This run uses the ASAP7 PDK with modified .lib files. The gates' delay, capacitance and power values were changed, so the results differ from those of the original ASAP7. The other PDK files (.lef, .gds, wire RC) are unchanged.

==> src/rtl/merge_pair_scheduler.sv <==
// Round-robin scheduler sharing one two-input merger between NUM_PAIRS source pairs.
// A granted pair owns the merger until TERM_OUT zero words have been written out.
module merge_pair_scheduler #(
  parameter int unsigned NUM_PAIRS = 4,
  parameter int unsigned PAIR_W    = 2,
  parameter int unsigned TERM_OUT  = 2
) (
  input  logic                      i_clk,
  input  logic                      i_rst_n,
  input  logic [64*NUM_PAIRS-1:0]   i_src_data,
  input  logic [2*NUM_PAIRS-1:0]    i_src_empty,
  output logic [2*NUM_PAIRS-1:0]    o_src_read,
  output logic [31:0]               o_m_fifo_1,
  output logic [31:0]               o_m_fifo_2,
  output logic                      o_m_fifo_1_empty,
  output logic                      o_m_fifo_2_empty,
  input  logic                      i_m_fifo_1_read,
  input  logic                      i_m_fifo_2_read,
  output logic                      o_m_out_ready,
  input  logic                      i_m_out_write,
  input  logic [31:0]               i_m_data,
  input  logic [NUM_PAIRS-1:0]      i_dst_ready,
  output logic [NUM_PAIRS-1:0]      o_dst_write,
  output logic [31:0]               o_dst_data,
  output logic                      o_busy,
  output logic [PAIR_W-1:0]         o_pair,
  output logic [15:0]               o_runs_done
);

  localparam int unsigned TERM_W = $clog2(TERM_OUT + 1);

  typedef enum logic [1:0] {StIdle, StStream, StDrain} state_e;

  state_e              state_q, state_d;
  logic [PAIR_W-1:0]   pair_q, pair_d;
  logic [PAIR_W-1:0]   last_q, last_d;
  logic                done0_q, done0_d;
  logic                done1_q, done1_d;
  logic [TERM_W-1:0]   term_q, term_d;
  logic [15:0]         runs_q, runs_d;

  logic [31:0]         heads [2*NUM_PAIRS];
  logic [NUM_PAIRS-1:0] elig;
  logic                grant_valid;
  logic [PAIR_W-1:0]   grant_idx;
  int unsigned         scan;
  logic [PAIR_W-1:0]   scan_w;

  logic [PAIR_W:0]     sidx0, sidx1;
  logic [31:0]         head0, head1;
  logic                m_empty0, m_empty1;
  logic                pop0, pop1;
  logic                zero_wr;

  always_comb begin
    for (int unsigned k = 0; k < 2 * NUM_PAIRS; k++) begin
      heads[k] = i_src_data[k*32 +: 32];
    end
    for (int unsigned p = 0; p < NUM_PAIRS; p++) begin
      elig[p] = ~i_src_empty[2*p] & ~i_src_empty[2*p+1];
    end
  end

  // First eligible pair scanning upward from the one after the last grant.
  always_comb begin
    grant_valid = 1'b0;
    grant_idx   = '0;
    scan        = 0;
    scan_w      = '0;
    for (int unsigned i = 1; i <= NUM_PAIRS; i++) begin
      scan   = (32'(last_q) + i) % NUM_PAIRS;
      scan_w = PAIR_W'(scan);
      if (!grant_valid && elig[scan_w]) begin
        grant_valid = 1'b1;
        grant_idx   = scan_w;
      end
    end
  end

  assign sidx0 = {pair_q, 1'b0};
  assign sidx1 = {pair_q, 1'b1};
  assign head0 = heads[sidx0];
  assign head1 = heads[sidx1];

  always_comb begin
    m_empty0      = 1'b1;
    m_empty1      = 1'b1;
    o_m_fifo_1    = '0;
    o_m_fifo_2    = '0;
    pop0          = 1'b0;
    pop1          = 1'b0;
    o_src_read    = '0;
    o_m_out_ready = 1'b0;
    o_dst_write   = '0;
    o_dst_data    = '0;
    if (state_q == StStream) begin
      o_m_fifo_1        = head0;
      o_m_fifo_2        = head1;
      m_empty0          = i_src_empty[sidx0] | done0_q;
      m_empty1          = i_src_empty[sidx1] | done1_q;
      pop0              = i_m_fifo_1_read & ~m_empty0;
      pop1              = i_m_fifo_2_read & ~m_empty1;
      o_src_read[sidx0] = pop0;
      o_src_read[sidx1] = pop1;
    end
    if (state_q != StIdle) begin
      o_m_out_ready       = i_dst_ready[pair_q];
      o_dst_data          = i_m_data;
      o_dst_write[pair_q] = i_m_out_write;
    end
  end

  assign o_m_fifo_1_empty = m_empty0;
  assign o_m_fifo_2_empty = m_empty1;
  assign zero_wr = (state_q != StIdle) && i_m_out_write && (i_m_data == '0);

  always_comb begin
    state_d = state_q;
    pair_d  = pair_q;
    last_d  = last_q;
    done0_d = done0_q;
    done1_d = done1_q;
    term_d  = term_q;
    runs_d  = runs_q;
    unique case (state_q)
      StIdle: begin
        if (grant_valid) begin
          pair_d  = grant_idx;
          done0_d = 1'b0;
          done1_d = 1'b0;
          term_d  = '0;
          state_d = StStream;
        end
      end
      StStream, StDrain: begin
        if (pop0 && head0 == '0) done0_d = 1'b1;
        if (pop1 && head1 == '0) done1_d = 1'b1;
        if (zero_wr) term_d = term_q + TERM_W'(1);
        // Release takes priority: the merger is done once its terminators are out.
        if (zero_wr && term_d == TERM_W'(TERM_OUT)) begin
          state_d = StIdle;
          last_d  = pair_q;
          runs_d  = runs_q + 16'd1;
        end else if (state_q == StStream && done0_d && done1_d) begin
          state_d = StDrain;
        end
      end
      default: state_d = StIdle;
    endcase
  end

  always_ff @(posedge i_clk or negedge i_rst_n) begin
    if (!i_rst_n) begin
      state_q <= StIdle;
      pair_q  <= '0;
      last_q  <= PAIR_W'(NUM_PAIRS - 1);
      done0_q <= 1'b0;
      done1_q <= 1'b0;
      term_q  <= '0;
      runs_q  <= '0;
    end else begin
      state_q <= state_d;
      pair_q  <= pair_d;
      last_q  <= last_d;
      done0_q <= done0_d;
      done1_q <= done1_d;
      term_q  <= term_d;
      runs_q  <= runs_d;
    end
  end

  assign o_busy      = (state_q != StIdle);
  assign o_pair      = pair_q;
  assign o_runs_done = runs_q;

endmodule

==> config.mk <==
export PLATFORM = asap7
export DESIGN_NAME = merge_pair_scheduler
export DESIGN_NICKNAME = d
export VERILOG_FILES = /design/src/rtl/merge_pair_scheduler.sv
export SDC_FILE = /design/constraint.sdc
export NUM_CORES = 1
export LEC_CHECK = 0
export BUFFER_PORTS_ARGS = -buffer_cell BUFx3_ASAP7_75t_R
export CORE_ASPECT_RATIO = 1.75
export CORE_MARGIN = 1.5
export CORE_UTILIZATION = 40
export CORNER = TC
export DETAILED_ROUTE_END_ITERATION = 7
export PLACE_DENSITY = 0.84
export SLEW_MARGIN = 0
export SYNTH_ARGS = -nofsm -noshare
export SYNTH_HDL_FRONTEND = slang
export SYNTH_SLANG_ARGS = --single-unit
export TC_NLDM_LIB_FILES = /design/modified/asap7sc7p5t_AO_RVT_TT_nldm_211120.lib /design/modified/asap7sc7p5t_INVBUF_RVT_TT_nldm_220122.lib /design/modified/asap7sc7p5t_OA_RVT_TT_nldm_211120.lib /design/modified/asap7sc7p5t_SIMPLE_RVT_TT_nldm_211120.lib /design/modified/asap7sc7p5t_SEQ_RVT_TT_nldm_220123.lib
==> constraint.sdc <==
# times in ps, capacitances in fF
create_clock -name i_clk -period 381 [get_ports i_clk]
set_input_delay 19.05 -clock i_clk [delete_from_list [all_inputs] [get_ports i_clk]]
set_output_delay 19.05 -clock i_clk [all_outputs]
set_load 1 [all_outputs]
==> asap7_excerpts/config.mk <==
# Excerpt of asap7/config.mk
# The design's config.mk overrides what is set with ?=.
export DONT_USE_CELLS          = *x1p*_ASAP7* *xp*_ASAP7*
export DONT_USE_CELLS          += SDF* ICG*
export PLACE_DENSITY ?= 0.60
export MIN_ROUTING_LAYER       ?= M2
export MIN_CLK_ROUTING_LAYER   ?= M4
export MAX_ROUTING_LAYER       ?= M7
==> asap7_excerpts/tech.lef <==
# Excerpt of asap7/lef/asap7_tech_1x_201209.lef
LAYER M1
  TYPE ROUTING ;
  DIRECTION VERTICAL ;
  PITCH 0.036 ;
  WIDTH 0.018 ;
END M1
LAYER M2
  TYPE ROUTING ;
  DIRECTION HORIZONTAL ;
  WIDTH 0.018 ;
  PITCH 0.045 0.036 ;
END M2
LAYER M3
  TYPE ROUTING ;
  DIRECTION VERTICAL ;
  PITCH 0.036 ;
  WIDTH 0.018 ;
END M3
LAYER M4
  TYPE ROUTING ;
  DIRECTION HORIZONTAL ;
  PITCH 0.048 ;
  WIDTH 0.024 ;
END M4
LAYER M5
  TYPE ROUTING ;
  DIRECTION VERTICAL ;
  PITCH 0.048 ;
  WIDTH 0.024 ;
END M5
LAYER M6
  TYPE ROUTING ;
  DIRECTION HORIZONTAL ;
  PITCH 0.064 ;
  WIDTH 0.032 ;
END M6
LAYER M7
  TYPE ROUTING ;
  DIRECTION VERTICAL ;
  PITCH 0.064 ;
  WIDTH 0.032 ;
  TYPE ROUTING ;
  DIRECTION VERTICAL ;
END M7
# Excerpt of asap7/lef/asap7sc7p5t_28_R_1x_220121a.lef
SITE asap7sc7p5t
  CLASS CORE ;
  SIZE 0.054 BY 0.270 ;
END asap7sc7p5t
==> asap7_excerpts/setRC.tcl <==
# Excerpt of asap7/setRC.tcl
# kohm/um and fF/um, for estimates until the routed wires are extracted.
set_layer_rc -layer M2 -resistance 4.62311E-02 -capacitance 1.84542E-01
set_layer_rc -layer M3 -resistance 3.63251E-02 -capacitance 1.53955E-01
set_layer_rc -layer M4 -resistance 2.03083E-02 -capacitance 1.89434E-01
set_layer_rc -layer M5 -resistance 1.93005E-02 -capacitance 1.71593E-01
set_layer_rc -layer M6 -resistance 1.18619E-02 -capacitance 1.76146E-01
set_layer_rc -layer M7 -resistance 1.25311E-02 -capacitance 1.47030E-01
set_wire_rc -signal -resistance 3.23151E-02 -capacitance 1.73323E-01
set_wire_rc -clock -resistance 5.13971E-02 -capacitance 1.44549E-01
==> asap7_excerpts/modified/cells.lib <==
/* modified .lib: these are not the original PDK's values */
/* An excerpt, not the whole library; the values are the modified ones that the flow read. It holds,
   for a selection of cell families, the type with the most total area after synthesis of the first
   run. Some cells of the worst setup path after layout of the first run are included. Some of that
   path's arcs have their delay table, with only the index points near the path's slews and loads.
   Of an arc's conditions, only those that set its delay on the path are kept. The other tables are
   samples, cut to their first index points. Units and nominal conditions, the same in each file,
   are given once. Other cells, attributes and tables are omitted. */
/* /design/modified/asap7sc7p5t_AO_RVT_TT_nldm_211120.lib (modified) */
library (asap7sc7p5t_AO_RVT_TT_nldm_211120) {
  delay_model : table_lookup;
  capacitive_load_unit (1,ff);
  leakage_power_unit : "1pW";
  time_unit : "1ps";
  voltage_unit : "1V";
  input_threshold_pct_fall : 50;
  input_threshold_pct_rise : 50;
  nom_voltage : 0.7;
  output_threshold_pct_fall : 50;
  output_threshold_pct_rise : 50;
  slew_lower_threshold_pct_fall : 10;
  slew_lower_threshold_pct_rise : 10;
  slew_upper_threshold_pct_fall : 90;
  slew_upper_threshold_pct_rise : 90;
  lu_table_template (delay_template_7x7_x1) {
    variable_1 : input_net_transition;
    variable_2 : total_output_net_capacitance;
  }
  cell (AO211x2_ASAP7_75t_R) {
    area : 0.23328;
    leakage_power () {
      value : 270.382;
    }
    pin (Y) {
      direction : output;
      function : "(A1 * A2) + (B) + (C)";
      timing () {
        related_pin : "A1";
        timing_sense : positive_unate;
        timing_type : combinational;
        cell_rise (delay_template_7x7_x1) {
          index_1 ("5, 10");
          index_2 ("1.44, 2.88");
          values ( \
            "35.2759, 40.3514", \
            "37.066, 42.1712" \
          );
        }
      }
    }
    pin (A1) {
      direction : input;
      capacitance : 0.841326;
      rise_capacitance : 0.827444;
      fall_capacitance : 0.841326;
    }
    pin (A2) {
      direction : input;
      capacitance : 0.792723;
      rise_capacitance : 0.785657;
      fall_capacitance : 0.792723;
    }
    pin (B) {
      direction : input;
      capacitance : 0.762725;
      rise_capacitance : 0.749985;
      fall_capacitance : 0.762725;
    }
    pin (C) {
      direction : input;
      capacitance : 0.799678;
      rise_capacitance : 0.799678;
      fall_capacitance : 0.797983;
    }
  }
}
/* /design/modified/asap7sc7p5t_INVBUF_RVT_TT_nldm_220122.lib (modified) */
library (asap7sc7p5t_INVBUF_RVT_TT_nldm_211120) {
  lu_table_template (delay_template_7x7_x1) {
    variable_1 : input_net_transition;
    variable_2 : total_output_net_capacitance;
  }
  cell (BUFx2_ASAP7_75t_R) {
    area : 0.0729;
    leakage_power () {
      value : 133.697;
    }
    pin (Y) {
      direction : output;
      function : "A";
    }
    pin (A) {
      direction : input;
      capacitance : 0.544965;
      rise_capacitance : 0.544965;
      fall_capacitance : 0.544915;
    }
  }
  cell (BUFx3_ASAP7_75t_R) {
    area : 0.08748;
    pin (Y) {
      direction : output;
      function : "A";
      timing () {
        related_pin : "A";
        timing_sense : positive_unate;
        timing_type : combinational;
        cell_fall (delay_template_7x7_x1) {
          index_1 ("5, 10, 20");
          index_2 ("1.44, 2.88");
          values ( \
            "17.3051, 19.6214", \
            "19.0662, 21.3891", \
            "22.9034, 25.2059" \
          );
        }
      }
    }
    pin (A) {
      direction : input;
      capacitance : 0.642182;
      rise_capacitance : 0.642182;
      fall_capacitance : 0.642157;
    }
  }
  cell (INVx1_ASAP7_75t_R) {
    area : 0.04374;
    leakage_power () {
      value : 56.2747;
    }
    pin (Y) {
      direction : output;
      function : "!A";
      timing () {
        related_pin : "A";
        timing_sense : negative_unate;
        timing_type : combinational;
        cell_rise (delay_template_7x7_x1) {
          index_1 ("5, 10");
          index_2 ("0.72, 1.44, 2.88");
          values ( \
            "8.35765, 11.9079, 18.8464", \
            "10.5262, 14.0552, 20.9486" \
          );
        }
      }
    }
    pin (A) {
      direction : input;
      capacitance : 0.60133;
      rise_capacitance : 0.60133;
      fall_capacitance : 0.601058;
    }
  }
}
/* /design/modified/asap7sc7p5t_OA_RVT_TT_nldm_211120.lib (modified) */
library (asap7sc7p5t_OA_RVT_TT_nldm_211120) {
  lu_table_template (delay_template_7x7_x1) {
    variable_1 : input_net_transition;
    variable_2 : total_output_net_capacitance;
  }
  power_lut_template (power_template_7x7_x1) {
    variable_1 : input_transition_time;
    variable_2 : total_output_net_capacitance;
  }
  cell (OA211x2_ASAP7_75t_R) {
    area : 0.11664;
    leakage_power () {
      value : 226.578;
    }
    pin (Y) {
      direction : output;
      function : "(A1 * B * C) + (A2 * B * C)";
      timing () {
        related_pin : "B";
        timing_sense : positive_unate;
        timing_type : combinational;
        when : "(A1 * !A2 * C)";
        cell_rise (delay_template_7x7_x1) {
          index_1 ("5, 10, 20, 40");
          index_2 ("1.44, 2.88, 5.76");
          values ( \
            "23.1183, 26.6842, 32.6342", \
            "24.2173, 27.7794, 33.7326", \
            "26.2742, 29.8346, 35.782", \
            "30.3367, 33.8315, 39.8128" \
          );
        }
      }
      internal_power () {
        related_pin : "C";
        when : "(!A1 * A2 * B)";
        rise_power (power_template_7x7_x1) {
          index_1 ("5, 10");
          index_2 ("1.44, 2.88, 5.76");
          values ( \
            "0.153259, 0.158293, 0.164725", \
            "0.151654, 0.156801, 0.163675" \
          );
        }
      }
    }
    pin (A1) {
      direction : input;
      capacitance : 0.629639;
      rise_capacitance : 0.623229;
      fall_capacitance : 0.629639;
    }
    pin (A2) {
      direction : input;
      capacitance : 0.666811;
      rise_capacitance : 0.66648;
      fall_capacitance : 0.666811;
    }
    pin (B) {
      direction : input;
      capacitance : 0.508017;
      rise_capacitance : 0.508017;
      fall_capacitance : 0.499938;
    }
    pin (C) {
      direction : input;
      capacitance : 0.521746;
      rise_capacitance : 0.521746;
      fall_capacitance : 0.510654;
    }
  }
}
/* /design/modified/asap7sc7p5t_SIMPLE_RVT_TT_nldm_211120.lib (modified) */
library (asap7sc7p5t_SIMPLE_RVT_TT_nldm_211120) {
  lu_table_template (delay_template_7x7_x1) {
    variable_1 : input_net_transition;
    variable_2 : total_output_net_capacitance;
  }
  power_lut_template (power_template_7x7_x1) {
    variable_1 : input_transition_time;
    variable_2 : total_output_net_capacitance;
  }
  cell (AND2x2_ASAP7_75t_R) {
    area : 0.08748;
    leakage_power () {
      value : 134.807;
    }
    pin (Y) {
      direction : output;
      function : "(A * B)";
    }
    pin (A) {
      direction : input;
      capacitance : 0.410827;
      rise_capacitance : 0.410827;
      fall_capacitance : 0.399588;
    }
    pin (B) {
      direction : input;
      capacitance : 0.447374;
      rise_capacitance : 0.447121;
      fall_capacitance : 0.447374;
    }
  }
  cell (AND5x1_ASAP7_75t_R) {
    area : 0.11664;
    pin (Y) {
      direction : output;
      function : "(A * B * C * D * E)";
      timing () {
        related_pin : "D";
        timing_sense : positive_unate;
        timing_type : combinational;
        cell_rise (delay_template_7x7_x1) {
          index_1 ("5, 10, 20, 40");
          index_2 ("5.76, 11.52, 23.04");
          values ( \
            "87.8101, 122.163, 188.844", \
            "89.4114, 123.766, 190.429", \
            "92.0423, 126.412, 193.07", \
            "96.5352, 130.901, 197.576" \
          );
        }
      }
    }
    pin (A) {
      direction : input;
      capacitance : 0.438136;
      rise_capacitance : 0.436512;
      fall_capacitance : 0.438136;
    }
    pin (B) {
      direction : input;
      capacitance : 0.397513;
      rise_capacitance : 0.397513;
      fall_capacitance : 0.388433;
    }
    pin (C) {
      direction : input;
      capacitance : 0.396724;
      rise_capacitance : 0.396724;
      fall_capacitance : 0.386653;
    }
    pin (D) {
      direction : input;
      capacitance : 0.397947;
      rise_capacitance : 0.397947;
      fall_capacitance : 0.386977;
    }
    pin (E) {
      direction : input;
      capacitance : 0.42927;
      rise_capacitance : 0.42927;
      fall_capacitance : 0.417448;
    }
  }
  cell (NAND2x1_ASAP7_75t_R) {
    area : 0.08748;
    leakage_power () {
      value : 137.766;
    }
    pin (Y) {
      direction : output;
      function : "(!A) + (!B)";
      internal_power () {
        related_pin : "B";
        rise_power (power_template_7x7_x1) {
          index_1 ("5, 10");
          index_2 ("0.72, 1.44");
          values ( \
            "0.143482, 0.14919", \
            "0.137838, 0.142309" \
          );
        }
      }
    }
    pin (A) {
      direction : input;
      capacitance : 0.92087;
      rise_capacitance : 0.92087;
      fall_capacitance : 0.887193;
    }
    pin (B) {
      direction : input;
      capacitance : 0.921008;
      rise_capacitance : 0.919624;
      fall_capacitance : 0.921008;
    }
  }
  cell (NAND3x1_ASAP7_75t_R) {
    area : 0.16038;
    pin (Y) {
      direction : output;
      function : "(!A) + (!B) + (!C)";
      timing () {
        related_pin : "C";
        timing_sense : negative_unate;
        timing_type : combinational;
        cell_fall (delay_template_7x7_x1) {
          index_1 ("20, 40");
          index_2 ("1.44, 2.88");
          values ( \
            "12.0353, 15.6129", \
            "14.2554, 18.1904" \
          );
        }
      }
    }
    pin (A) {
      direction : input;
      capacitance : 1.20303;
      rise_capacitance : 1.20202;
      fall_capacitance : 1.20303;
    }
    pin (B) {
      direction : input;
      capacitance : 1.17211;
      rise_capacitance : 1.17211;
      fall_capacitance : 1.12267;
    }
    pin (C) {
      direction : input;
      capacitance : 1.12344;
      rise_capacitance : 1.12344;
      fall_capacitance : 1.06933;
    }
  }
  cell (NOR3x1_ASAP7_75t_R) {
    area : 0.16038;
    leakage_power () {
      value : 73.0751;
    }
    pin (Y) {
      direction : output;
      function : "(!A * !B * !C)";
      timing () {
        related_pin : "A";
        timing_sense : negative_unate;
        timing_type : combinational;
        cell_rise (delay_template_7x7_x1) {
          index_1 ("5, 10");
          index_2 ("0.72, 1.44");
          values ( \
            "9.52988, 12.6371", \
            "10.9305, 14.1239" \
          );
        }
      }
    }
    pin (A) {
      direction : input;
      capacitance : 1.1711;
      rise_capacitance : 1.1711;
      fall_capacitance : 1.16836;
    }
    pin (B) {
      direction : input;
      capacitance : 1.13761;
      rise_capacitance : 1.092;
      fall_capacitance : 1.13761;
    }
    pin (C) {
      direction : input;
      capacitance : 1.09933;
      rise_capacitance : 1.04891;
      fall_capacitance : 1.09933;
    }
  }
  cell (OR2x2_ASAP7_75t_R) {
    area : 0.08748;
    leakage_power () {
      value : 172.714;
    }
    pin (Y) {
      direction : output;
      function : "(A) + (B)";
    }
    pin (A) {
      direction : input;
      capacitance : 0.476314;
      rise_capacitance : 0.465731;
      fall_capacitance : 0.476314;
    }
    pin (B) {
      direction : input;
      capacitance : 0.489518;
      rise_capacitance : 0.489518;
      fall_capacitance : 0.488385;
    }
  }
  cell (OR3x1_ASAP7_75t_R) {
    area : 0.08748;
    pin (Y) {
      direction : output;
      function : "(A) + (B) + (C)";
      timing () {
        related_pin : "C";
        timing_sense : positive_unate;
        timing_type : combinational;
        cell_fall (delay_template_7x7_x1) {
          index_1 ("10, 20, 40");
          index_2 ("0.72, 1.44, 2.88");
          values ( \
            "38.9592, 43.7789, 51.7521", \
            "41.7578, 46.5708, 54.5111", \
            "46.6995, 51.56, 59.5552" \
          );
        }
      }
    }
    pin (A) {
      direction : input;
      capacitance : 0.556018;
      rise_capacitance : 0.556018;
      fall_capacitance : 0.554047;
    }
    pin (B) {
      direction : input;
      capacitance : 0.519878;
      rise_capacitance : 0.509238;
      fall_capacitance : 0.519878;
    }
    pin (C) {
      direction : input;
      capacitance : 0.520147;
      rise_capacitance : 0.508515;
      fall_capacitance : 0.520147;
    }
  }
  cell (TIEHIx1_ASAP7_75t_R) {
    area : 0.04374;
    leakage_power () {
      value : 0.94698;
    }
    pin (H) {
      direction : output;
      function : "1";
    }
  }
  cell (XNOR2x2_ASAP7_75t_R) {
    area : 0.16038;
    leakage_power () {
      value : 264.921;
    }
    pin (Y) {
      direction : output;
      function : "(A * B) + (!A * !B)";
      timing () {
        related_pin : "A";
        timing_sense : positive_unate;
        timing_type : combinational;
        when : "B";
        cell_rise (delay_template_7x7_x1) {
          index_1 ("5, 10");
          index_2 ("1.44, 2.88");
          values ( \
            "24.1316, 28.2042", \
            "25.404, 29.476" \
          );
        }
      }
    }
    pin (A) {
      direction : input;
      capacitance : 1.12828;
      rise_capacitance : 1.12334;
      fall_capacitance : 1.12828;
    }
    pin (B) {
      direction : input;
      capacitance : 1.0908;
      rise_capacitance : 1.0908;
      fall_capacitance : 0.969493;
    }
  }
}
/* /design/modified/asap7sc7p5t_SEQ_RVT_TT_nldm_220123.lib (modified) */
library (asap7sc7p5t_SEQ_RVT_TT_nldm_220123) {
  lu_table_template (delay_template_7x7) {
    variable_1 : input_net_transition;
    variable_2 : total_output_net_capacitance;
  }
  power_lut_template (passive_power_template_7x1) {
    variable_1 : input_transition_time;
  }
  cell (DFFASRHQNx1_ASAP7_75t_R) {
    area : 0.37908;
    leakage_power () {
      value : 421.29;
    }
    pin (QN) {
      direction : output;
      function : "IQN";
      timing () {
        related_pin : "CLK";
        timing_sense : non_unate;
        timing_type : rising_edge;
        cell_fall (delay_template_7x7) {
          index_1 ("20, 40");
          index_2 ("0.72, 1.44");
          values ( \
            "67.1407, 73.9638", \
            "73.7605, 80.5918" \
          );
        }
      }
    }
    pin (CLK) {
      direction : input;
      capacitance : 0.416609;
      rise_capacitance : 0.416609;
      fall_capacitance : 0.414986;
      internal_power () {
        when : "(!D * !RESETN * !SETN * !QN)";
        rise_power (passive_power_template_7x1) {
          index_1 ("5, 10");
          values ( \
            "0.130837, 0.129413" \
          );
        }
      }
    }
    pin (D) {
      direction : input;
      capacitance : 0.505511;
      rise_capacitance : 0.505511;
      fall_capacitance : 0.50288;
    }
    pin (RESETN) {
      direction : input;
      capacitance : 0.665811;
      rise_capacitance : 0.665811;
      fall_capacitance : 0.663592;
    }
    pin (SETN) {
      direction : input;
      capacitance : 0.971505;
      rise_capacitance : 0.969516;
      fall_capacitance : 0.971505;
    }
    ff (IQN,IQNN) {
      clear : "!SETN";
      clocked_on : "CLK";
      next_state : "!D";
      preset : "!RESETN";
    }
  }
}
Results with the modified .lib:
==> Word level (Yosys, flattened, before mapping) <==
Cells that the tools add are included.
{ "word_totals": {"out_inout_bits": 130, "in_bits": 305, "elab_cells": 139, "ff_bits": 26} }
{ "classes": {"muxes": 60, "addsub": 6, "n_bitwise": 22, "n_reduce_logical": 27, "magnitude_cmp": 12, "n_eq_ne": 5} }
{ "ops": {"columns": ["cell", "count"], "rows": [
  ["$mux 32", 7],
  ["$bmux 32 s3", 2],
  ["$logic_not 32->1", 3],
  ["$mux 1", 24],
  ["$mux 2", 10],
  ["$add 16x1->16 const B", 1],
  ["$lt 2x3->1 const B", 5],
  ["$bmux 1 s2", 7],
  ["$logic_and 1x1->1", 13],
  ["$not 1->1", 10],
  ["$and 8x7->8", 1],
  ["$bwmux 8", 1],
  ["$ge 4x4->1 const B", 2],
  ["$lt 3x4->1 const B", 2],
  ["$mux 8", 1],
  ["$not 3->4", 2],
  ["$pmux 2 s2", 2],
  ["$reduce_and 2->1", 4],
  ["$add 2x1->2 const B", 3],
  ["$and 1x1->1", 6],
  ["$demux 1 s2", 3],
  ["$ge 3x1->1 const B", 2],
  ["$add 2x2->2 const B", 2],
  ["$and 4x4->4", 1],
  ["12 further kinds", 18]
]} }

==> Depth between registers and ports, before layout <==
Gate-level depths: netlist of the first run.
{ "logic_depth": {"ltp_word": 16, "depth_mapped": 10, "mapped_depth_nobuf": 7} }

==> Worst setup path after synthesis of the first run <==
No wires, ideal clock.
{ "synth_timing": {"kind": "input to register", "startpoint": "input i_m_data[20]", "endpoint": "register runs_q[7] (netlist: o_runs_done[7])", "setup_time_ps": 32.8, "path_buffers": 1, "path_stages": 8, "arrival_time_ps": 394.0, "t_required_ps": 348.2, "slack_ps": -45.8, "cell_sequence": "OR4x1 -> OR5x1 -> OR3x1 -> OR3x1 -> OR2x2 -> BUFx3 -> OR5x1 -> AOI21x1"} }
{ "synth_via": {"elab_chain_cells": 7} }
{ "synth_rtl": {"columns": ["element", "line", "text"], "rows": [
  ["start, declared", "21", "input logic [31:0] i_m_data,"],
  ["$logic_not 32->1 (*)", "115", "assign zero_wr = (state_q != StIdle) && i_m_out_write && (i_m_data == '0);"],
  ["$logic_and 1x1->1 (*)", "115", null],
  ["$mux 2", "138", "if (zero_wr) term_d = term_q + TERM_W'(1);"],
  ["$mux 2", "125", "unique case (state_q)"],
  ["$eq 2x2->1", "140", "if (zero_wr && term_d == TERM_W'(TERM_OUT)) begin"],
  ["$logic_and 1x1->1 (*)", "140", null],
  ["$reduce_and 2->1 (no source line) (*)", null, null],
  ["end signal, assigned", "168", "runs_q <= runs_d;"],
  ["end, declared", "40", "logic [15:0] runs_q, runs_d;"]
]} }
Every way passes the cells marked *; elsewhere a longest branch is shown, timed or not. The select of a mux whose other input is x is not followed.
A chain may end at the register's enable or synchronous reset.

==> Worst setup path after layout of the first run <==
{ "layout_timing": {"startpoint": "register pair_q[1] (netlist: o_pair[1])", "endpoint": "register state_q[0]"} }
{ "layout_via": {"elab_chain_cells": 13, "elab_cells_between_ends": 32, "classes_between": "1 x eq/ne; 16 x mux; 8 x bitwise; 7 x reduce/logical"} }
{ "layout_rtl": {"columns": ["element", "line", "text"], "rows": [
  ["start, declared", "35", "logic [PAIR_W-1:0] pair_q, pair_d;"],
  ["start signal, assigned", "163", "pair_q <= pair_d;"],
  ["branches (longest 10 deep; another with $bmux 32 s3)", null, null],
  ["$logic_and 1x1->1 (*)", "144", "end else if (state_q == StStream && done0_d && done1_d) begin"],
  ["$ne 3x3->1 (no source line) (*)", null, null],
  ["$reduce_and 2->1 (no source line) (*)", null, null],
  ["end signal, assigned", "154", "state_q <= StIdle;"],
  ["end signal, assigned", "162", "state_q <= state_d;"],
  ["end, declared", "34", "state_e state_q, state_d;"]
]} }
Every way passes the cells marked *. The select of a mux whose other input is x is not followed.

==> Use of the excerpt's cells after synthesis of the first run <==
{ "synth_cell_usage": {"columns": ["lib_cell", "count", "area_um2"], "rows": [
  ["OA211x2", 102, 11.897],
  ["DFFASRHQNx1", 26, 9.856],
  ["NAND2x1", 107, 9.360],
  ["AND2x2", 79, 6.911],
  ["AO211x2", 24, 5.599],
  ["INVx1", 122, 5.336],
  ["BUFx2", 56, 4.082],
  ["NOR3x1", 25, 4.010],
  ["XNOR2x2", 11, 1.764],
  ["OR2x2", 20, 1.750],
  ["OR3x1", 19, 1.662],
  ["AND5x1", 6, 0.700],
  ["NAND3x1", 2, 0.321],
  ["BUFx3", 1, 0.087],
  ["TIEHIx1", 1, 0.044],
  ["other types (15)", 160, 16.534],
  ["total", 761, 79.913]
]} }

==> Cell delays on the worst setup path of the routed design of the first run <==
Extracted parasitics: loads include the wires, and delays are computed at the effective capacitance, not at the whole load.
{ "layout_path_start": {"kind": "register to register", "launch_clock_arrival_ps": 57.2} }
{ "layout_path_arcs": {"columns": ["lib_cell", "pins", "edge_in_out", "wire_delay_in_ps", "input_transition_ps", "load_fF", "arc_delay_ps", "t_out_ps"], "rows": [
  ["DFFASRHQNx1", "CLK -> QN", "rise -> fall", 0.0, 30.5, 1.33, 76.3, 133.5],
  ["BUFx6f", "A -> Y", "fall -> fall", 0.1, 31.1, 9.44, 30.0, 163.6],
  ["BUFx12f", "A -> Y", "fall -> fall", 1.2, 18.1, 14.37, 24.5, 189.4],
  ["BUFx12f", "A -> Y", "fall -> fall", 1.6, 16.4, 9.91, 22.4, 213.4],
  ["BUFx6f", "A -> Y", "fall -> fall", 1.3, 13.1, 5.29, 21.4, 236.1],
  ["NAND2x1", "A -> Y", "fall -> rise", 0.4, 11.4, 0.80, 11.0, 247.5],
  ["OA211x2", "B -> Y", "rise -> rise", 0.1, 12.1, 1.67, 25.2, 272.7],
  ["OA22x2", "A1 -> Y", "rise -> rise", 0.2, 13.7, 1.53, 21.4, 294.3],
  ["AND5x1", "D -> Y", "rise -> rise", 0.3, 10.8, 1.25, 62.7, 357.4],
  ["NAND3x1", "C -> Y", "rise -> fall", 0.1, 30.2, 2.28, 15.2, 372.6],
  ["BUFx3", "A -> Y", "fall -> fall", 0.4, 19.9, 0.94, 22.0, 395.1],
  ["OA21x2", "A1 -> Y", "fall -> fall", 0.1, 7.3, 1.92, 21.9, 417.1],
  ["OR3x1", "C -> Y", "fall -> fall", 0.2, 11.3, 0.56, 38.2, 455.5]
]} }
{ "layout_capture": {"arrival_time_ps": 455.5, "t_required_ps": 437.4, "slack_ps": -18.1} }

Results with the modified .lib:
==> results of run 1 <==
## per-stage QoR
stage	instance area (sq um)	hold WS, ps	worst slack (ps)	instances
final	135	-1.72	-18.1	1419
after global routing	135	2.25	-26.5	1419
after CTS	132	1.83	-17.5	1413
after detailed placement	129	25.2	-38.6	1396
after global placement	129	26.4	-33.6	1396
after floorplan	81.5	-12.2	-33.2	786
## power breakdown
part	internal (mW)	switching, mW	leakage (nW)
combinational	0.727	0.833	135
clock	0.00868	0.0243	0.435
sequential	0.0348	0.00901	6.23
## critical path: stages (launching register included)
cell	delay, ps
DFFASRHQNx1	76
BUFx6f	30
BUFx12f	25
BUFx12f	22
BUFx6f	21
NAND2x1	11
OA211x2	25
OA22x2	21
AND5x1	63
NAND3x1	15
BUFx3	22
OA21x2	22
OR3x1	38
## final cells by class
type	count	area, sq um	share of cell area
Sequential cell	26	9.86	0.0730
Timing Repair Buffer	550	51.8	0.384
Inverter	122	5.41	0.0401
Clock inverter	1	0.0729	0.000540
Clock buffer	3	0.306	0.00227
Tap cell	136	3.97	0.0294
Tie cell	26	1.14	0.00843
Multi-Input combinational cell	555	62.3	0.462
## per-layer routing
metal | GRT usage | vias to the layer above | part of all wire
M3 | 0.273 | 809 | 0.47
M7 | 0 | - | 0
M4 | 0.0915 | 279 | 0.16
M1 | - | 3607 | -
M6 | 0 | 0 | 0
M5 | 0.0839 | 0 | 0.11
M2 | 0.204 | 4567 | 0.26
## worst paths after layout
check | from | endpoint | slack [ps] | cells after the start
setup / recovery | o_pair[1] | state_q[0] | -18 | 12
hold / removal | i_rst_n | o_runs_done[5] | -2 | 3
setup reg to reg | o_pair[1] | state_q[0] | -18 | 12
hold reg to reg | done1_q | done1_q | 67 | 1
max in group asynchronous | i_rst_n | last_q[1] | 312 | 3
min in group i_clk | i_m_fifo_1_read | done0_q | 3 | 4
## sequential cells by signal (all words and copies together), names as in the netlist
name and count:
done0_q 1, done1_q 1, last_q 2, o_pair 2, o_runs_done 16, state_q 2
term_q 2
## placed cells by master (no fill, tap or decap), types with 2 or more instances in the layout
cell type / synthesis / routed
NOR2x1: 36 / 32
AND3x1: 25 / 24
BUFx3: 1 / 509
OR2x2: 20 / 20
INVx1: 122 / 120
AO21x1: 19 / 18
OR3x1: 19 / 19
OA21x2: 11 / 11
NOR2x2: 0 / 4
AO211x2: 24 / 24
BUFx4: 0 / 5
BUFx4f: 0 / 5
AOI21x1: 3 / 3
AND4x1: 3 / 3
AND2x4: 0 / 13
OR5x1: 5 / 5
NAND2x1: 107 / 107
NOR3x1: 25 / 25
XNOR2x2: 11 / 11
DFFASRHQNx1: 26 / 26
OA211x2: 102 / 102
BUFx10: 0 / 2
AND2x2: 79 / 66
OA22x2: 12 / 12
BUFx6f: 0 / 16
OAI21x1: 19 / 19
INVx3: 0 / 2
AND5x1: 6 / 2
TIEHIx1: 1 / 26
BUFx2: 56 / 2
AND5x2: 0 / 4
OR4x1: 17 / 17
BUFx12f: 0 / 12
NAND3x1: 2 / 2
AOI22x1: 6 / 6
## kinds of logic after synthesis
family / count (synthesis) / synth area share
and+or+nand+nor: 344 / 0.409
AOI/OAI and AO/OA: 198 / 0.322
buffers and inverters: 179 / 0.119
DFF: 26 / 0.123
xor gates and xnor gates: 13 / 0.0263
other: 1 / 0.000547
## repair_timing
action                                  4_1_cts  5_1_grt
hold endpoints to repair                     26        0
hold buffers                                  2        0
cloned                                        4        4
setup buffers                                 7        2
gates resized for setup                      30       31
endpoints found under the setup margin       12       19
pin swaps                                    10       16
==> summary.md, run 1 <==
| Metric | Value |
|---|---|
| Failing checks | hold timing, setup timing |
| M3 WL | 1650 um |
| Skew final | 4.74 ps |
| N_diodes | 0 |
| Most common cell in the synthesized netlist | INVx1 |
| Worst min path class | primary input to async pin |
| Number of buffers on the longest clock path | 2 |
| Setup crit start kind | flip-flop |
| CP max FO | 7 |
| Final period utilization | 1.05 |
| Largest cells by area after synthesis | OA211x2, DFFASRHQNx1, NAND2x1 |
| RSZ-0062 raised after global routing | true |
| CTS Sinks | 26 |
| Relative slew slack | 0.617 |
| Initial DRT Pass Iterations | 4 |
| Distinct cells, synth | 30 |
| GPL Wtd Cong | 0.602 |
| Critical path class | flip-flop to flip-flop |
| Mapped Cells | 761 |
| Post-layout min period | 399 ps |
| F_max | 2.51 GHz |
| Arrival time at the worst endpoint | 456 ps |
| Final hold violations | 3 |
| Lkg Pwr | 142 nW |
| Total of max-cap violations | 0 |
| Sequential area share after synthesis | 0.123 |
| Worst Tran Pin Value | 123 ps |
| Share of post-route cells with drive strength above 1 | 0.644 |
| H-Tree Depth | 1 |
| Status | finished, violations left |
| Top FF cell, synth | DFFASRHQNx1 |
| Via density | 6.53 |
| Layout Area Growth over Synthesis | 68.8% |
| Post-route ant nets | 0 |
| Register bit count reported by yosys | 26 |
| Total power | 1.64 mW |
| Fin. max-slew vios | 0 |
| Post-route DRC | 0 |
| Post-layout net count | 1589 |
| Largest net degree at the start of global routing | 42 |
| Die height | 21.7 um |
| # port buffers | 434 |
| Mean post-synth cell area | 0.105 sq um |
| Worst skew pair latency | 58 ps |
| CTS tree | built |
| Clock root buffer | BUFx4 |
| Vias in the first global route | 9020 |
| Initial Util | 0.409 |
| Smallest hold slack | -1.72 ps |
| CTS buffer count | 3 |
| Die width | 13.7 um |
| FP Rows | 68 |
| DR iter-0 viols | 115 |
| Fillers | 995 |
| DR WL M4 | 550 um |
| Routed length on M2 | 890 um |
| Overall die area | 297 sq um |
| Gr ovfl total | 0 |
| Async set-reset flop share out of synthesis | 1.00 |
| Vias | 9262 |
| Post-route core utilization | 0.691 |
| WL per Instance | 2.44 um |
| Top cell type's share of synthesized area | 0.149 |
| Mapped cell area | 79.9 sq um |
| Wirelength, routed | 3470 um |
| Data required, critical path | 437 ps |
| P per Cell Area | 12100 nW/um^2 |
| Clock Pin Slew Worst Setup and Hold Paths | 30 ps |
| Synth warnings | 1 |
| Commonest cells post-synth | INVx1, NAND2x1, OA211x2 |
| Setup-failing EPs final | 11 |
| Core ar. | 195 sq um |
| Ports | 435 |
| GRT Resource Usage Total | 0.133 |
| Global-route wire length before repair | 5040 um |
| PnR worst setup slack | -18.1 ps |
| CP endpoint kind | flip-flop |
| Post-DP HPWL | 3020 um |
| Area leader, netlist | OA211x2 |
| Setup TNS Final | -111 ps |
| VDD IR-drop max | 4.03 mV |
No activity file was read; power rests on OpenSTA's default activity.
==> inputs of run 2 (changes only) <==
--- a/config.mk
+++ b/config.mk
@@ -11,6 +11,7 @@
 export CORE_UTILIZATION = 40
 export CORNER = TC
 export DETAILED_ROUTE_END_ITERATION = 7
+export GPL_TIMING_DRIVEN = 0
 export PLACE_DENSITY = 0.84
 export SLEW_MARGIN = 0
 export SYNTH_ARGS = -nofsm -noshare
Results with the modified .lib:
==> summary.md, run 2 (same netlist as run 1, synthesis figures left out) <==
| Metric | Value |
|---|---|
| P per Cell Area | 11900 nW/um^2 (-1.6%) |
| # port buffers | 434 (unchanged) |
| Worst Reg2Reg Path Length in Cells | 11 (-1) |
| CTS buffer count | 3 (unchanged) |
| Fillers | 1072 (+7.7%) |
| Max Used Layer | M5 |
| Largest net degree at the start of global routing | 27 (-36%) |
| F_max | 2.48 GHz (-1.2%) |
| Clock Pin Slew Worst Setup and Hold Paths | 27 ps (-3 ps) |
| VDD IR-drop max | 4.28 mV (+6.2%) |
| Most common cell after layout, fill and taps aside | BUFx3 |
| Most frequent cells in the layout | BUFx3, INVx1, NAND2x1, OA211x2, AND2x2 |
| Max reg flops | 16 (unchanged) |
| Worst skew pair latency | 56 ps (-2 ps) |
| Via density | 6.65 (+1.8%) |
| Setup-failing EPs final | 15 (+4) |
| DR WL M4 | 556 um (+1.1%) |
| CTS Sinks | 26 (unchanged) |
| Fin. max-slew vios | 0 (unchanged) |
| Overall die area | 297 sq um (unchanged) |
| Smallest hold slack | -0.458 ps (+1.26 ps) |
| Die width | 13.7 um (unchanged) |
| Final period utilization | 1.06 (+0.0126) |
| CP max FO | 10 (+3) |
| Setup crit start kind | flip-flop |
| Global-route wire length before repair | 5200 um (+3.1%) |
| Arrival time at the worst endpoint | 457 ps (+2 ps) |
| Skew final | 2.77 ps (-1.97 ps) |
| Routed length on M2 | 940 um (+5.6%) |
| Worst min path class | primary input to async pin |
| Vias | 9252 (-0.11%) |
| PnR worst setup slack | -22.9 ps (-4.80 ps) |
| WL per Instance | 2.61 um (+6.7%) |
| Lkg Pwr | 133 nW (-5.8%) |
| Initial Util | 0.409 (unchanged) |
| Setup TNS Final | -154 ps (-43.5 ps) |
| Post-layout net count | 1562 (-1.7%) |
| Total power | 1.54 mW (-5.8%) |
| CTS tree | built |
| Startpoint of the worst-slack reg-to-reg timing path | o_pair[1] |
| Gr ovfl total | 0 (unchanged) |
| Post-layout min period | 404 ps (+4.80 ps) |
| Core ar. | 195 sq um (unchanged) |
| M3 WL | 1690 um (+2.4%) |
| Post-DP HPWL | 3210 um (+6.5%) |
| DR iter-0 viols | 96 (-17%) |
| Worst Tran Pin Value | 118 ps (-4.80 ps) |
| Placed Cells | 1356 (-2.9%) |
| GRT Resource Usage Total | 0.139 (+0.00638) |
| Post-route ant nets | 0 (unchanged) |
| Pre-CTS setup slack | -83.4 ps (-44.8 ps) |
| Die height | 21.7 um (unchanged) |
| RSZ-0062 raised after global routing | true |
| CP endpoint kind | flip-flop |
| GPL Wtd Cong | 0.601 (about the same) |
| Layout Area Growth over Synthesis | 61.7% |
| Register-to-register path setup slack | -23 ps (-5 ps) |
| Critical path class | flip-flop to flip-flop |
| Failing checks | hold timing, setup timing |
| Final hold violations | 1 (-2) |
| Total of max-cap violations | 0 (unchanged) |
| FP Rows | 68 (unchanged) |
| Share of post-route cells with drive strength above 1 | 0.635 (-0.00925) |
| Data required, critical path | 434 ps (-3 ps) |
| Initial DRT Pass Iterations | 3 (-1) |
| Number of buffers on the longest clock path | 2 (unchanged) |
| RR Endpoint | state_q[0] |
| Status | finished, violations left |
| Ports | 435 (unchanged) |
| H-Tree Depth | 1 (unchanged) |
| Clock root buffer | BUFx4 |
| Relative slew slack | 0.632 (+0.0150) |
| Final Non-Filler Cells | 1392 (-1.9%) |
| N_diodes | 0 (unchanged) |
| Post-route DRC | 0 (unchanged) |
| Wirelength, routed | 3630 um (+4.7%) |
| Vias in the first global route | 8900 (-1.3%) |
-- run 2: cell count changes in the layout (fill, tap and decap cells not counted), moves of 2 or more --
cell	delta
AND2x2	+6
NOR2x1	+2
BUFx2	+29
BUFx3	-41
AND2x4	-6
NOR2x2	-2
AND5x2	-2
BUFx10	-2
BUFx4f	+3
INVx3	-2
INVx2	+2
AND5x1	+2
BUFx12f	-8
BUFx6f	-5
-- run 2: area by class of cell --
class / count / area (sq um) / area share
Buffer: 57 / 5.79 / 0.0448
Tap cell: 136 / 3.97 / 0.0307
Sequential cell: 26 / 9.86 / 0.0763
Tie cell: 26 / 1.14 / 0.00880
Clock buffer: 4 / 0.481 / 0.00372
Multi-Input combinational cell: 555 / 61.5 / 0.476
Inverter: 122 / 5.41 / 0.0419
Timing Repair Buffer: 466 / 41.1 / 0.318
-- run 2: worst max-delay path: stages (launching register included) --
cell	delay [ps]
DFFASRHQNx1	69
BUFx3	28
BUFx6f	24
BUFx6f	21
BUFx4f	26
NAND2x1	15
OA211x2	24
NOR2x1	16
OR4x1	64
OR3x1	46
OA21x2	24
OR3x1	38
-- run 2: where the power goes --
part / switching (mW) / internal (mW)
Sequential: 0.00759 / 0.0349
Combinational: 0.820 / 0.644
Clock: 0.0229 / 0.0127
-- run 2: how the worst max path moves through the flow --
stage	cells after the start	end	from	slack (ps)
finish	11	state_q[0]	o_pair[1]	-23
global route	10	done1_q	o_pair[1]	-29
CTS	10	done1_q	o_pair[1]	-24
detailed placement	8	o_runs_done[15]	i_m_data[20]	-83
global placement	8	o_runs_done[15]	i_m_data[27]	-80
floorplan	7	o_runs_done[15]	i_m_data[2]	-33
-- run 2: timing repair --
item,4_1_cts,5_1_grt
cloned,1,1
setup endpoints to repair,49,46
pin swaps,15,19
hold buffers,2,0
resized for setup,46,21
hold endpoints to repair,26,0
setup buffers,18,10
-- run 2: routing by layer --
layer,GRT usage,vias to the layer above
M7,0,-
M4,0.0907,293
M5,0.0972,0
M2,0.214,4560
M3,0.284,844
M1,-,3555
M6,0,0
-- run 2: metrics by stage --
step | cell area (sq um) | util
floorplan | 81.5 | -
global placement | 123 | 0.632
detailed placement | 123 | 0.632
CTS | 127 | 0.652
global route | 129 | 0.662
finish | 129 | 0.662
